File: config.mk
export PLATFORM = asap7
export DESIGN_NAME = ds_width_reducer
export DESIGN_NICKNAME = d
export VERILOG_FILES = /design/src/rtl/ds_width_reducer.sv
export SDC_FILE = /design/constraint.sdc
export NUM_CORES = 1
export LEC_CHECK = 0
export BUFFER_PORTS_ARGS = -buffer_cell BUFx2_ASAP7_75t_R
export CORE_ASPECT_RATIO = 0.8
export CORE_UTILIZATION = 45
export CORNER = BC
export CTS_CLUSTER_SIZE = 25
export DETAILED_ROUTE_END_ITERATION = 6
export PLACE_DENSITY = 0.71
export SLEW_MARGIN = 20
export SYNTH_ARGS = -nofsm -noshare
export SYNTH_HDL_FRONTEND = slang
export SYNTH_SLANG_ARGS = --single-unit
File: constraint.sdc
# times in ps, capacitances in fF
create_clock -name clk -period 160 [get_ports clk]
set_input_delay 32 -clock clk [delete_from_list [all_inputs] [get_ports clk]]
set_output_delay 32 -clock clk [all_outputs]
set_load 0.5 [all_outputs]
File: src/rtl/ds_width_reducer.sv
// ds_width_reducer: splits each OWIDTH*FACTOR-bit inbound word into FACTOR
// OWIDTH-bit outbound words, least-significant slice first, at one narrow
// word per clock with no bubbles between consecutive wide words.
module ds_width_reducer #(
  parameter int OWIDTH = 8,
  parameter int FACTOR = 2
) (
  input  logic                     clk,
  input  logic                     reset,
  input  logic [OWIDTH*FACTOR-1:0] i_dat,
  input  logic                     i_val,
  output logic                     i_rdy,
  output logic [OWIDTH-1:0]        o_dat,
  output logic                     o_val,
  input  logic                     o_rdy
);

  localparam int IWIDTH = OWIDTH * FACTOR;
  localparam int CNT_W  = $clog2(FACTOR);
  localparam logic [CNT_W-1:0] CNT_PENULT = CNT_W'(FACTOR - 2);

  logic [IWIDTH-1:0] data_reg;
  logic              busy_reg;
  logic [CNT_W-1:0]  slice_cnt;
  logic              last_reg;

  logic accept;
  logic deliver;

  // A new word can enter when idle, or when the final slice leaves this cycle.
  assign i_rdy   = ~busy_reg | (last_reg & o_rdy);
  assign accept  = i_val & i_rdy;
  assign deliver = busy_reg & o_rdy;

  // The low slice of the shifting register is the output, so no wide mux.
  assign o_val = busy_reg;
  assign o_dat = data_reg[OWIDTH-1:0];

  // Load on accept (wins over last-slice retire), otherwise shift per delivery.
  always_ff @(posedge clk or posedge reset) begin
    if (reset) begin
      data_reg  <= '0;
      busy_reg  <= 1'b0;
      slice_cnt <= '0;
      last_reg  <= 1'b0;
    end else if (accept) begin
      data_reg  <= i_dat;
      busy_reg  <= 1'b1;
      slice_cnt <= '0;
      last_reg  <= 1'b0;
    end else if (deliver) begin
      if (last_reg) begin
        busy_reg  <= 1'b0;
        slice_cnt <= '0;
        last_reg  <= 1'b0;
      end else begin
        data_reg  <= data_reg >> OWIDTH;
        slice_cnt <= slice_cnt + CNT_W'(1);
        last_reg  <= (slice_cnt == CNT_PENULT);
      end
    end
  end

endmodule

==> results of run 1 <==
## stage by stage
stage | total power (W) | instance area, um^2 | hold WS, ps | setup TNS (ps)
after floorplan | 0.0004749 | 15.12 | 37.37 | 0
after global placement | 0.0004988 | 17.41 | 43.31 | 0
after detailed placement | 0.0005019 | 17.41 | 43.51 | 0
after CTS | 0.0006201 | 18.08 | 9.805 | 0
after global routing | 0.0006427 | 18.09 | 9.323 | -4.034
final | 0.0006172 | 18.09 | 10.57 | 0
## kinds of logic after synthesis
logic type | synth area share, %
buffers and inverters | 17.14
AO/OA/AOI/OAI | 25.56
flip-flops | 47.46
AND/OR/NAND/NOR | 9.533
other | 0.3043
## where the power goes
part           switching, W  total, W  internal, W  leakage [nW]
clock             0.0000547  0.000108    0.0000535         0.283
sequential        0.0000375  0.000269     0.000232          2.06
combinational      0.000112  0.000240     0.000128          5.51
## cell type report
| type | instances | area, um^2 | area share, % |
|---|---|---|---|
| tap | 36 | 1.050 | 5.802 |
| inverter | 28 | 1.239 | 6.849 |
| multi-input combinational | 42 | 5.059 | 27.96 |
| clock buffer | 4 | 0.3937 | 2.176 |
| timing repair buffer | 36 | 2.741 | 15.15 |
| sequential | 18 | 6.823 | 37.71 |
| tie | 18 | 0.7873 | 4.351 |
## worst paths after layout
path,to,cells past startpoint
worst max register to register,data_reg[3]$_DFFE_PP0P_,6
min in group asynchronous,data_reg[1]$_DFFE_PP0P_,2
max in group asynchronous,data_reg[15]$_DFFE_PP0P_,2
worst min-delay path,data_reg[13]$_DFFE_PP0P_,2
worst min register to register,data_reg[0]$_DFFE_PP0P_,1
worst max-delay path,i_rdy,3
## synth_stat cells (all sizes together)
master     instances
INV               28
DFFASRHQN         18
BUF               13
AND3               8
AO32               8
AOI211             8
OA211              8
AO21               3
AND2               2
NAND2              2
NOR2               1
OA21               1
OR2                1
TIEHI              1
## worst register-to-register path, delay by kind of cell (launching register included)
kind	cells	stage delay [ps]
buffers and inverters	3	51
DFF	1	46
and+or+nand+nor	1	15
AOI/OAI and AO/OA	2	30
## layer usage
layer | GRT usage [%] | part of all wire [%]
M7 | 0 | 0
M6 | 0 | 0
M5 | 2.864 | 4.8
M4 | 3.357 | 11
M3 | 12.28 | 46
M2 | 13.26 | 38
## timing repair
| item | 4_1_cts | 5_1_grt |
|---|---|---|
| setup buffers | 3 | 0 |
| pin swaps | 1 | 1 |
| resized for setup | 1 | 1 |
| endpoints found under the setup margin | 1 | 1 |
==> load_flow_metrics.sql, run 1 <==
INSERT INTO impl_metrics (metric_group, metric, value, unit) VALUES
('outcome', 'run_status', 'complete, no violations', ''),
('placement', 'place.detailed.instances', '175', ''),
('clocking', 'root_buffer', 'BUFx2', ''),
('placement', 'portBuffers', '29', ''),
('yosys', 'synthesis.instances', '102', ''),
('worst_setup_path', 'critical_path.max_fanout', '4', ''),
('die', 'design.die.area', '58.69', 'um^2'),
('die', 'chipWidth', '8.319', 'um'),
('routing', 'dr_total_vias', '983', ''),
('timing', 'final.period_utilization', '98.67', '%'),
('routing', 'wire_per_inst', '1.484', 'um'),
('die', 'die_height', '7.055', 'um'),
('yosys', 'synthDominantAreaCellType', 'DFFASRHQNx1', ''),
('yosys', 'synth.top_cells.by_area', 'DFFASRHQNx1, AOI211x1, INVx1, OA211x2, BUFx2', ''),
('power', 'leakage', '7.849', 'nW'),
('routing', 'first_pass_iteration_count_of_the_detailed_router', '3', ''),
('worst_setup_path', 'timing.reg2reg.setup_slack', '5', 'ps'),
('clocking', 'cts.hold.buffers_added', '0', ''),
('timing', 'hold_fails_final_rpt', '0', ''),
('timing', 'max_freq', '6.335', 'GHz'),
('worst_setup_path', 'timing.critical_path.buf_inv', '2', ''),
('routing', 'm4_routed_length', '30', 'um'),
('worst_setup_path', 'critPathCaptureType', 'output port', ''),
('timing', 'final.min_clock_period', '157.9', 'ps'),
('timing', 'relSlewSlack', '64.52', '%'),
('timing', 'timing_max_transition_violations_final', '0', ''),
('final_layout', 'layout_common_cells', 'BUFx2, INVx1, DFFASRHQNx1, TIEHIx1', ''),
('clocking', 'cts_made_buffers', '3', ''),
('die', 'fp-row-count', '18', ''),
('final_layout', 'largest_register_ff_count', '16', ''),
('final_layout', 'antennaDiodeCount', '0', ''),
('global_route', 'first_global_vias', '1073', ''),
('clocking', 'clkLatencyLatePin', '33', 'ps'),
('clocking', 'cts_tree', 'built', ''),
('final_layout', 'final_core_util', '59.43', '%'),
('routing', 'detail_route.wirelength', '270', 'um'),
('routing', 'wl_m2', '103', 'um'),
('power', 'power.ir.vdd_worst', '6.976', 'mV'),
('yosys', 'synth_seq_cells', '18', ''),
('final_layout', 'final_layout_size_suffix_gt1_share', '39.73', '%'),
('placement', 'globalplace.congestion', '0.4617', ''),
('yosys', 'synth.lib_cells_used.distinct', '21', ''),
('routing', 'dr.first_iter.drc_count', '18', ''),
('min_path', 'hold_class', 'in2reg', ''),
('final_layout', 'layout.filler_cells', '183', ''),
('final_layout', 'layout.cells.non_filler', '182', ''),
('placement', 'post-dp-hpwl', '201.1', 'um'),
('global_route', 'grt.total_usage', '6.417', '%'),
('yosys', 'synth_sequential_area_ratio', '47.46', '%'),
('timing', 'tightestPinTransition', '113.5', 'ps'),
('worst_setup_path', 'worstPathRequired', '128', 'ps'),
('yosys', 'synth_top_area_share', '47.46', '%'),
('routing', 'ant_nets', '0', ''),
('routing', 'dr_wl_m3', '123', 'um'),
('worst_setup_path', 'worst_setup_path_startpoint', 'slice_cnt$_DFFE_PP0P_', ''),
('clocking', 'max-clock-path-buffers', '2', ''),
('worst_setup_path', 'cp_slowest_stage_delay', '46', 'ps'),
('worst_setup_path', 'worstReg2RegStart', 'o_val$_DFFE_PP0P_', ''),
('final_layout', 'final_common_cell', 'BUFx2', ''),
('yosys', 'post_synth.cell_area_avg', '0.1409', 'um^2'),
('final_layout', 'synthToLayoutAreaGrowth', '25.86', '%'),
('die', 'ios', '30', ''),
('placement', 'placement.setup.worst_slack', '11.44', 'ps'),
('yosys', 'mappedNetlistArea', '14.38', 'um^2'),
('job', 'max-cap-violations', '0', ''),
('power', 'power_density', '34110', 'mW/mm^2'),
('global_route', 'pin_count_of_the_biggest_net_entering_global_routing', '19', ''),
('min_path', 'startpoint_of_the_most_critical_hold_path', 'i_dat[13]', ''),
('worst_setup_path', 'critical_path.slowest_cell', 'DFFASRHQNx1', ''),
('clocking', 'clock_sinks', '18', ''),
('die', 'initial_core_util', '47.22', '%');
Power figures use the tool's default switching activity.
==> run 2: changes to the inputs <==
CORE_ASPECT_RATIO = 1.2   (was 0.8)
CTS_CLUSTER_SIZE = 10   (was 25)
==> load_flow_metrics.sql, run 2 (synthesis gave the netlist of run 1 again) <==
INSERT INTO impl_metrics (metric_group, metric, value, unit) VALUES
('routing', 'first_pass_iteration_count_of_the_detailed_router', '2', ''),
('placement', 'postPlaceCellArea', '17.73', 'um^2'),
('outcome', 'run_status', 'complete, no violations', ''),
('worst_setup_path', 'worstPathRequired', '128', 'ps'),
('job', 'max-cap-violations', '0', ''),
('worst_setup_path', 'worstSetupStartpointType', 'flop', ''),
('routing', 'dr_total_vias', '1003', ''),
('power', 'power.ir.vdd_worst', '13.85', 'mV'),
('placement', 'portBuffers', '29', ''),
('worst_setup_path', 'crit_path_arrival_time', '123', 'ps'),
('final_layout', 'largest_register_ff_count', '16', ''),
('routing', 'viasPerCell', '5.251', ''),
('worst_setup_path', 'worst-r2r-cell-count', '6', ''),
('final_layout', 'final_layout_size_suffix_gt1_share', '40.14', '%'),
('timing', 'skew', '2.689', 'ps'),
('min_path', 'hold_depth', '2', ''),
('die', 'design.die.area', '58.64', 'um^2'),
('power', 'leakage', '7.936', 'nW'),
('clocking', 'clkLatencyLatePin', '33', 'ps'),
('final_layout', 'finish.net_count', '168', ''),
('final_layout', 'antennaDiodeCount', '0', ''),
('timing', 'timing_max_transition_violations_final', '0', ''),
('routing', 'dr.first_iter.drc_count', '30', ''),
('placement', 'globalplace.congestion', '0.4840', ''),
('global_route', 'global_route.overflow_total', '0', ''),
('timing', 'fin_hold_ws', '10.51', 'ps'),
('clocking', 'htreeDepth', '1', ''),
('final_layout', 'layout_common_cells', 'BUFx2, INVx1, DFFASRHQNx1, TIEHIx1', ''),
('die', 'fp-row-count', '22', ''),
('routing', 'post-route-drc-count', '0', ''),
('worst_setup_path', 'critPathCaptureType', 'output port', ''),
('die', 'initial_core_util', '47.18', '%'),
('worst_setup_path', 'cp_slowest_stage_delay', '46', 'ps'),
('timing', 'max_freq', '6.462', 'GHz'),
('die', 'coreArea', '30.47', 'um^2'),
('worst_setup_path', 'critical_path.slowest_cell', 'DFFASRHQNx1', ''),
('final_layout', 'final_area', '18.44', 'um^2'),
('clocking', 'root_buffer', 'BUFx2', ''),
('timing', 'tightestPinTransition', '110.7', 'ps'),
('placement', 'post-dp-hpwl', '207.8', 'um'),
('clocking', 'max-clock-path-buffers', '2', ''),
('global_route', 'grt.total_usage', '5.884', '%'),
('worst_setup_path', 'path_class', 'reg2out', ''),
('min_path', 'hold_class', 'in2reg', ''),
('timing', 'tns', '0', 'ps'),
('timing', 'relSlewSlack', '65.40', '%'),
('routing', 'wire_per_inst', '1.387', 'um'),
('timing', 'hold_fails_final_rpt', '0', ''),
('timing', 'final.min_clock_period', '154.7', 'ps'),
('clocking', 'cts_tree', 'built', ''),
('clocking', 'cts.hold.buffers_added', '0', ''),
('clocking', 'cts_made_buffers', '3', ''),
('clocking', 'clkSlewWorstSetupHoldPaths', '24', 'ps'),
('die', 'chipWidth', '7.159', 'um'),
('clocking', 'clock_sinks', '18', ''),
('power', 'power_density', '33690', 'mW/mm^2'),
('die', 'ios', '30', ''),
('die', 'die_height', '8.191', 'um'),
('worst_setup_path', 'critical_path.max_fanout', '6', ''),
('global_route', 'first_global_vias', '1021', ''),
('global_route', 'pin_count_of_the_biggest_net_entering_global_routing', '19', ''),
('global_route', 'wire_length_of_the_first_global_routing_pass', '437', 'um'),
('worst_setup_path', 'timing.critical_path.cells', 'BUFx3 > INVx2 > BUFx2', ''),
('timing', 'final.period_utilization', '96.71', '%'),
('timing', 'setup_repair_after_global_routing_missed_its_margin', 'no', ''),
('final_layout', 'final_common_cell', 'BUFx2', ''),
('routing', 'detail_route.wirelength', '265', 'um'),
('final_layout', 'final_core_util', '60.53', '%'),
('routing', 'ant_nets', '0', ''),
('timing', 'finalSetupViolations', '0', ''),
('final_layout', 'synthToLayoutAreaGrowth', '28.30', '%');
==> run 2: cell types whose count changed in the layout (fill, tap and decap cells not counted) <==
| cell | delta |
|---|---|
| BUFx4f | +1 |
==> run 2: path summary, 6_finish.rpt <==
| kind | startpoint | end | slack (ps) |
|---|---|---|---|
| hold reg to reg | data_reg[4]$_DFFE_PP0P_ | data_reg[4]$_DFFE_PP0P_ | 44 |
| min in group asynchronous | reset | data_reg[15]$_DFFE_PP0P_ | 22 |
| hold / removal | i_dat[12] | data_reg[12]$_DFFE_PP0P_ | 11 |
| setup reg to reg | o_val$_DFFE_PP0P_ | data_reg[0]$_DFFE_PP0P_ | 6 |
| setup / recovery | o_val$_DFFE_PP0P_ | o_val | 5 |
| max in group asynchronous | reset | data_reg[7]$_DFFE_PP0P_ | 119 |
==> run 2: stage by stage <==
| step | power [W] | worst slack [ps] | cells |
|---|---|---|---|
| floorplan | 0.0004749 | 10.50 | 119 |
| global route | 0.0006444 | 0.2046 | 191 |
| global placement | 0.0005025 | 9.944 | 184 |
| CTS | 0.0006235 | 5.021 | 191 |
| detailed placement | 0.0005069 | 5.172 | 184 |
| finish | 0.0006214 | 5.258 | 191 |
==> run 2: repair_timing <==
item                                    in CTS  in global routing
setup buffers                                3                  0
resized for setup                            1                  2
cloned                                       0                  0
endpoints found under the setup margin       1                  4
pin swaps                                    1                  0
==> run 2: worst max-delay path: cells and delay by family (launching register included) <==
family / cells / cell delay [ps]
buffers and inverters: 3 / 43
DFF: 1 / 46
==> run 2: report_power, final <==
| group | switching, W | internal (W) | leakage (nW) |
|---|---|---|---|
| Combinational | 0.000114 | 0.000132 | 5.59 |
| Sequential | 0.0000376 | 0.000232 | 2.06 |
| Clock | 0.0000536 | 0.0000535 | 0.283 |
==> run 2: routing by layer <==
| metal | track usage [%] | routed length (um) | vias to the layer above |
|---|---|---|---|
| M1 | - | - | 403 |
| M2 | 11.75 | 92 | 522 |
| M3 | 11.24 | 126 | 60 |
| M4 | 2.654 | 28 | 18 |
| M5 | 3.436 | 17 | 0 |
| M6 | 0 | 0 | 0 |
| M7 | 0 | 0 | - |
==> run 2: cell type report <==
class,instances,area [um^2]
Tie cell,18,0.7873
Sequential cell,18,6.823
Fill cell,179,12.03
Multi-Input combinational cell,42,5.059
Timing Repair Buffer,37,2.858
Tap cell,44,1.283
Clock buffer,4,0.3937
Inverter,28,1.239
==> run 3: changes to the inputs <==
SETUP_SLACK_MARGIN = 15.0   (was default)
==> load_flow_metrics.sql, run 3 (synthesis gave the netlist of run 1 again) <==
INSERT INTO impl_metrics (metric_group, metric, value, unit) VALUES
('power', 'net-switching-power', '0.0002136', 'W'),
('clocking', 'max-clock-path-buffers', '2', ''),
('worst_setup_path', 'worstSetupStartpointType', 'flop', ''),
('worst_setup_path', 'critical_path_depth_in_cells', '3', ''),
('die', 'initial_core_util', '47.18', '%'),
('worst_setup_path', 'timing.critical_path.cells', 'INVx1 > AO21x2 > BUFx3', ''),
('routing', 'wire_per_inst', '1.416', 'um'),
('worst_setup_path', 'worstReg2RegEnd', 'data_reg[8]$_DFFE_PP0P_', ''),
('global_route', 'first_global_vias', '1095', ''),
('clocking', 'clkSlewWorstSetupHoldPaths', '23', 'ps'),
('clocking', 'cts_tree', 'built', ''),
('min_path', 'hold_class', 'in2reg', ''),
('worst_setup_path', 'path_class', 'reg2out', ''),
('final_layout', 'finish.net_count', '174', ''),
('worst_setup_path', 'timing.reg2reg.setup_slack', '7', 'ps'),
('global_route', 'pin_count_of_the_biggest_net_entering_global_routing', '19', ''),
('routing', 'detail_route.wirelength', '279', 'um'),
('final_layout', 'final_common_cell', 'BUFx2', ''),
('die', 'coreArea', '30.47', 'um^2'),
('clocking', 'htreeDepth', '1', ''),
('die', 'fp-row-count', '22', ''),
('final_layout', 'antennaDiodeCount', '0', ''),
('placement', 'portBuffers', '29', ''),
('timing', 'final.period_utilization', '99.51', '%'),
('power', 'p_clk_share', '16.3', '%'),
('clocking', 'root_buffer', 'BUFx2', ''),
('timing', 'hold_fails_final_rpt', '0', ''),
('routing', 'dr_total_vias', '1091', ''),
('power', 'power.share.switching', '32.93', '%'),
('timing', 'tns', '0', 'ps'),
('timing', 'skew', '2.684', 'ps'),
('timing', 'setup_repair_after_global_routing_missed_its_margin', 'yes', ''),
('clocking', 'cts_made_buffers', '3', ''),
('timing', 'tightestPinTransition', '108.4', 'ps'),
('timing', 'max_freq', '6.281', 'GHz'),
('job', 'max-cap-violations', '0', ''),
('clocking', 'clkLatencyLatePin', '33', 'ps'),
('final_layout', 'final_layout_size_suffix_gt1_share', '41.83', '%'),
('worst_setup_path', 'worst_setup_path_startpoint', 'slice_cnt$_DFFE_PP0P_', ''),
('routing', 'viasPerCell', '5.538', ''),
('worst_setup_path', 'critical_path.slowest_cell', 'DFFASRHQNx1', ''),
('final_layout', 'layout.filler_cells', '175', ''),
('final_layout', 'largest_register_ff_count', '16', ''),
('routing', 'post-route-drc-count', '0', ''),
('worst_setup_path', 'worstReg2RegStart', 'o_val$_DFFE_PP0P_', ''),
('routing', 'first_pass_iteration_count_of_the_detailed_router', '2', ''),
('timing', 'relSlewSlack', '66.11', '%'),
('final_layout', 'final_core_util', '63.40', '%'),
('worst_setup_path', 'crit_path_arrival_time', '127', 'ps'),
('worst_setup_path', 'critPathCaptureType', 'output port', ''),
('final_layout', 'layout_common_cells', 'BUFx2, INVx1, DFFASRHQNx1, TIEHIx1, BUFx3', ''),
('worst_setup_path', 'worstPathRequired', '128', 'ps'),
('timing', 'final.min_clock_period', '159.2', 'ps'),
('die', 'design.die.area', '58.64', 'um^2'),
('routing', 'ant_nets', '0', ''),
('outcome', 'run_status', 'complete, no violations', ''),
('power', 'power.share.combinational', '42.1', '%'),
('power', 'cellInternalPower', '0.0004350', 'W'),
('placement', 'globalplace.congestion', '0.4670', ''),
('worst_setup_path', 'critical_path.max_fanout', '3', ''),
('timing', 'timing_max_transition_violations_final', '0', ''),
('timing', 'finalSetupViolations', '0', ''),
('global_route', 'wire_length_of_the_first_global_routing_pass', '468', 'um'),
('die', 'die_height', '8.191', 'um'),
('placement', 'post-dp-hpwl', '201.9', 'um'),
('global_route', 'grt.total_usage', '6.297', '%'),
('die', 'chipWidth', '7.159', 'um'),
('worst_setup_path', 'timing.critical_path.buf_inv', '2', ''),
('global_route', 'global_route.overflow_total', '0', ''),
('clocking', 'clock_sinks', '18', ''),
('power', 'power.ir.vdd_worst', '17.08', 'mV'),
('power', 'power_density', '33580', 'mW/mm^2'),
('final_layout', 'synthToLayoutAreaGrowth', '34.38', '%'),
('worst_setup_path', 'critical_path.top_delay_family', 'flip-flops', ''),
('worst_setup_path', 'cp_slowest_stage_delay', '46', 'ps'),
('power', 'leakage', '8.969', 'nW'),
('power', 'fraction_of_power_consumed_by_sequential_logic', '41.6', '%'),
('worst_setup_path', 'worstSetupEndpoint', 'i_rdy', ''),
('routing', 'dr.first_iter.drc_count', '28', ''),
('die', 'ios', '30', ''),
('worst_setup_path', 'worst-r2r-cell-count', '5', '');
==> run 3: changes by cell type in the layout (fill, tap and decap cells not counted), sizes merged <==
cell / change
AND2: +1
AO21: +1
BUF: +3
NAND2: +1
==> run 3: worst min-delay path by stage <==
stage	start	slack, ps	endpoint	cells past startpoint
6_report	i_dat[10]	11	data_reg[10]$_DFFE_PP0P_	2
3_5_place_dp	data_reg[3]$_DFFE_PP0P_	43	data_reg[3]$_DFFE_PP0P_	1
5_1_grt	i_dat[12]	9	data_reg[12]$_DFFE_PP0P_	2
3_3_place_gp	data_reg[2]$_DFFE_PP0P_	43	data_reg[2]$_DFFE_PP0P_	1
2_1_floorplan	i_dat[10]	37	data_reg[10]$_DFFE_PP0P_	1
4_1_cts	i_dat[10]	10	data_reg[10]$_DFFE_PP0P_	2
==> run 3: layer usage <==
metal  share of wire, %  global-route usage (%)  wire length [um]  vias up
M1                    -                       -                 -      419
M2                   31                   11.24                87      585
M3                   52                   13.58               146       71
M4                   10                   2.224                28       16
M5                  6.1                   3.651                17        0
M6                    0                       0                 0        0
M7                    0                       0                 0        -
==> run 3: stage by stage <==
stage	area, um^2	setup slack [ps]	total power, W	cells	hold slack, ps
after floorplan	15.12	12.18	0.0004750	119	37.37
after global placement	17.70	18.62	0.0005007	183	43.36
after detailed placement	17.70	14.03	0.0005050	183	43.17
after CTS	18.74	0.4206	0.0006345	193	10.50
after global routing	19.32	-3.484	0.0006739	197	8.671
final	19.32	0.7857	0.0006486	197	10.73
==> run 3: what timing repair did <==
action | 4_1_cts | 5_1_grt
setup endpoints to repair | 14 | 18
pin swaps | 5 | 11
gates resized for setup | 5 | 4
gates cloned | 2 | 1
setup buffers | 4 | 3
hold buffers | 0 | 0
==> run 3: power groups by stage <==
stage | combinational, W | sequential [W] | clock, W
after detailed placement | 0.000228 | 0.000277 | 0
after global placement | 0.000225 | 0.000276 | 0
after CTS | 0.000257 | 0.000270 | 0.000107
after floorplan | 0.000205 | 0.000270 | 0
after global routing | 0.000288 | 0.000273 | 0.000113
final | 0.000273 | 0.000270 | 0.000106
==> run 3: layout make-up <==
| class | count | area [um^2] | area share, % |
|---|---|---|---|
| Clock buffer | 4 | 0.3937 | 2.038 |
| Inverter | 28 | 1.254 | 6.491 |
| Multi-Input combinational cell | 45 | 5.497 | 28.45 |
| Sequential cell | 18 | 6.823 | 35.32 |
| Tap cell | 44 | 1.283 | 6.642 |
| Tie cell | 18 | 0.7873 | 4.075 |
| Timing Repair Buffer | 40 | 3.281 | 16.98 |
==> run 3: worst reg2reg max path, stage by stage, from the launching register on <==
cell and delay (ps):
DFFASRHQNx1 49, BUFx3 20, BUFx6f 13, OR2x6 21, NAND2x2 14, AO32x2 24
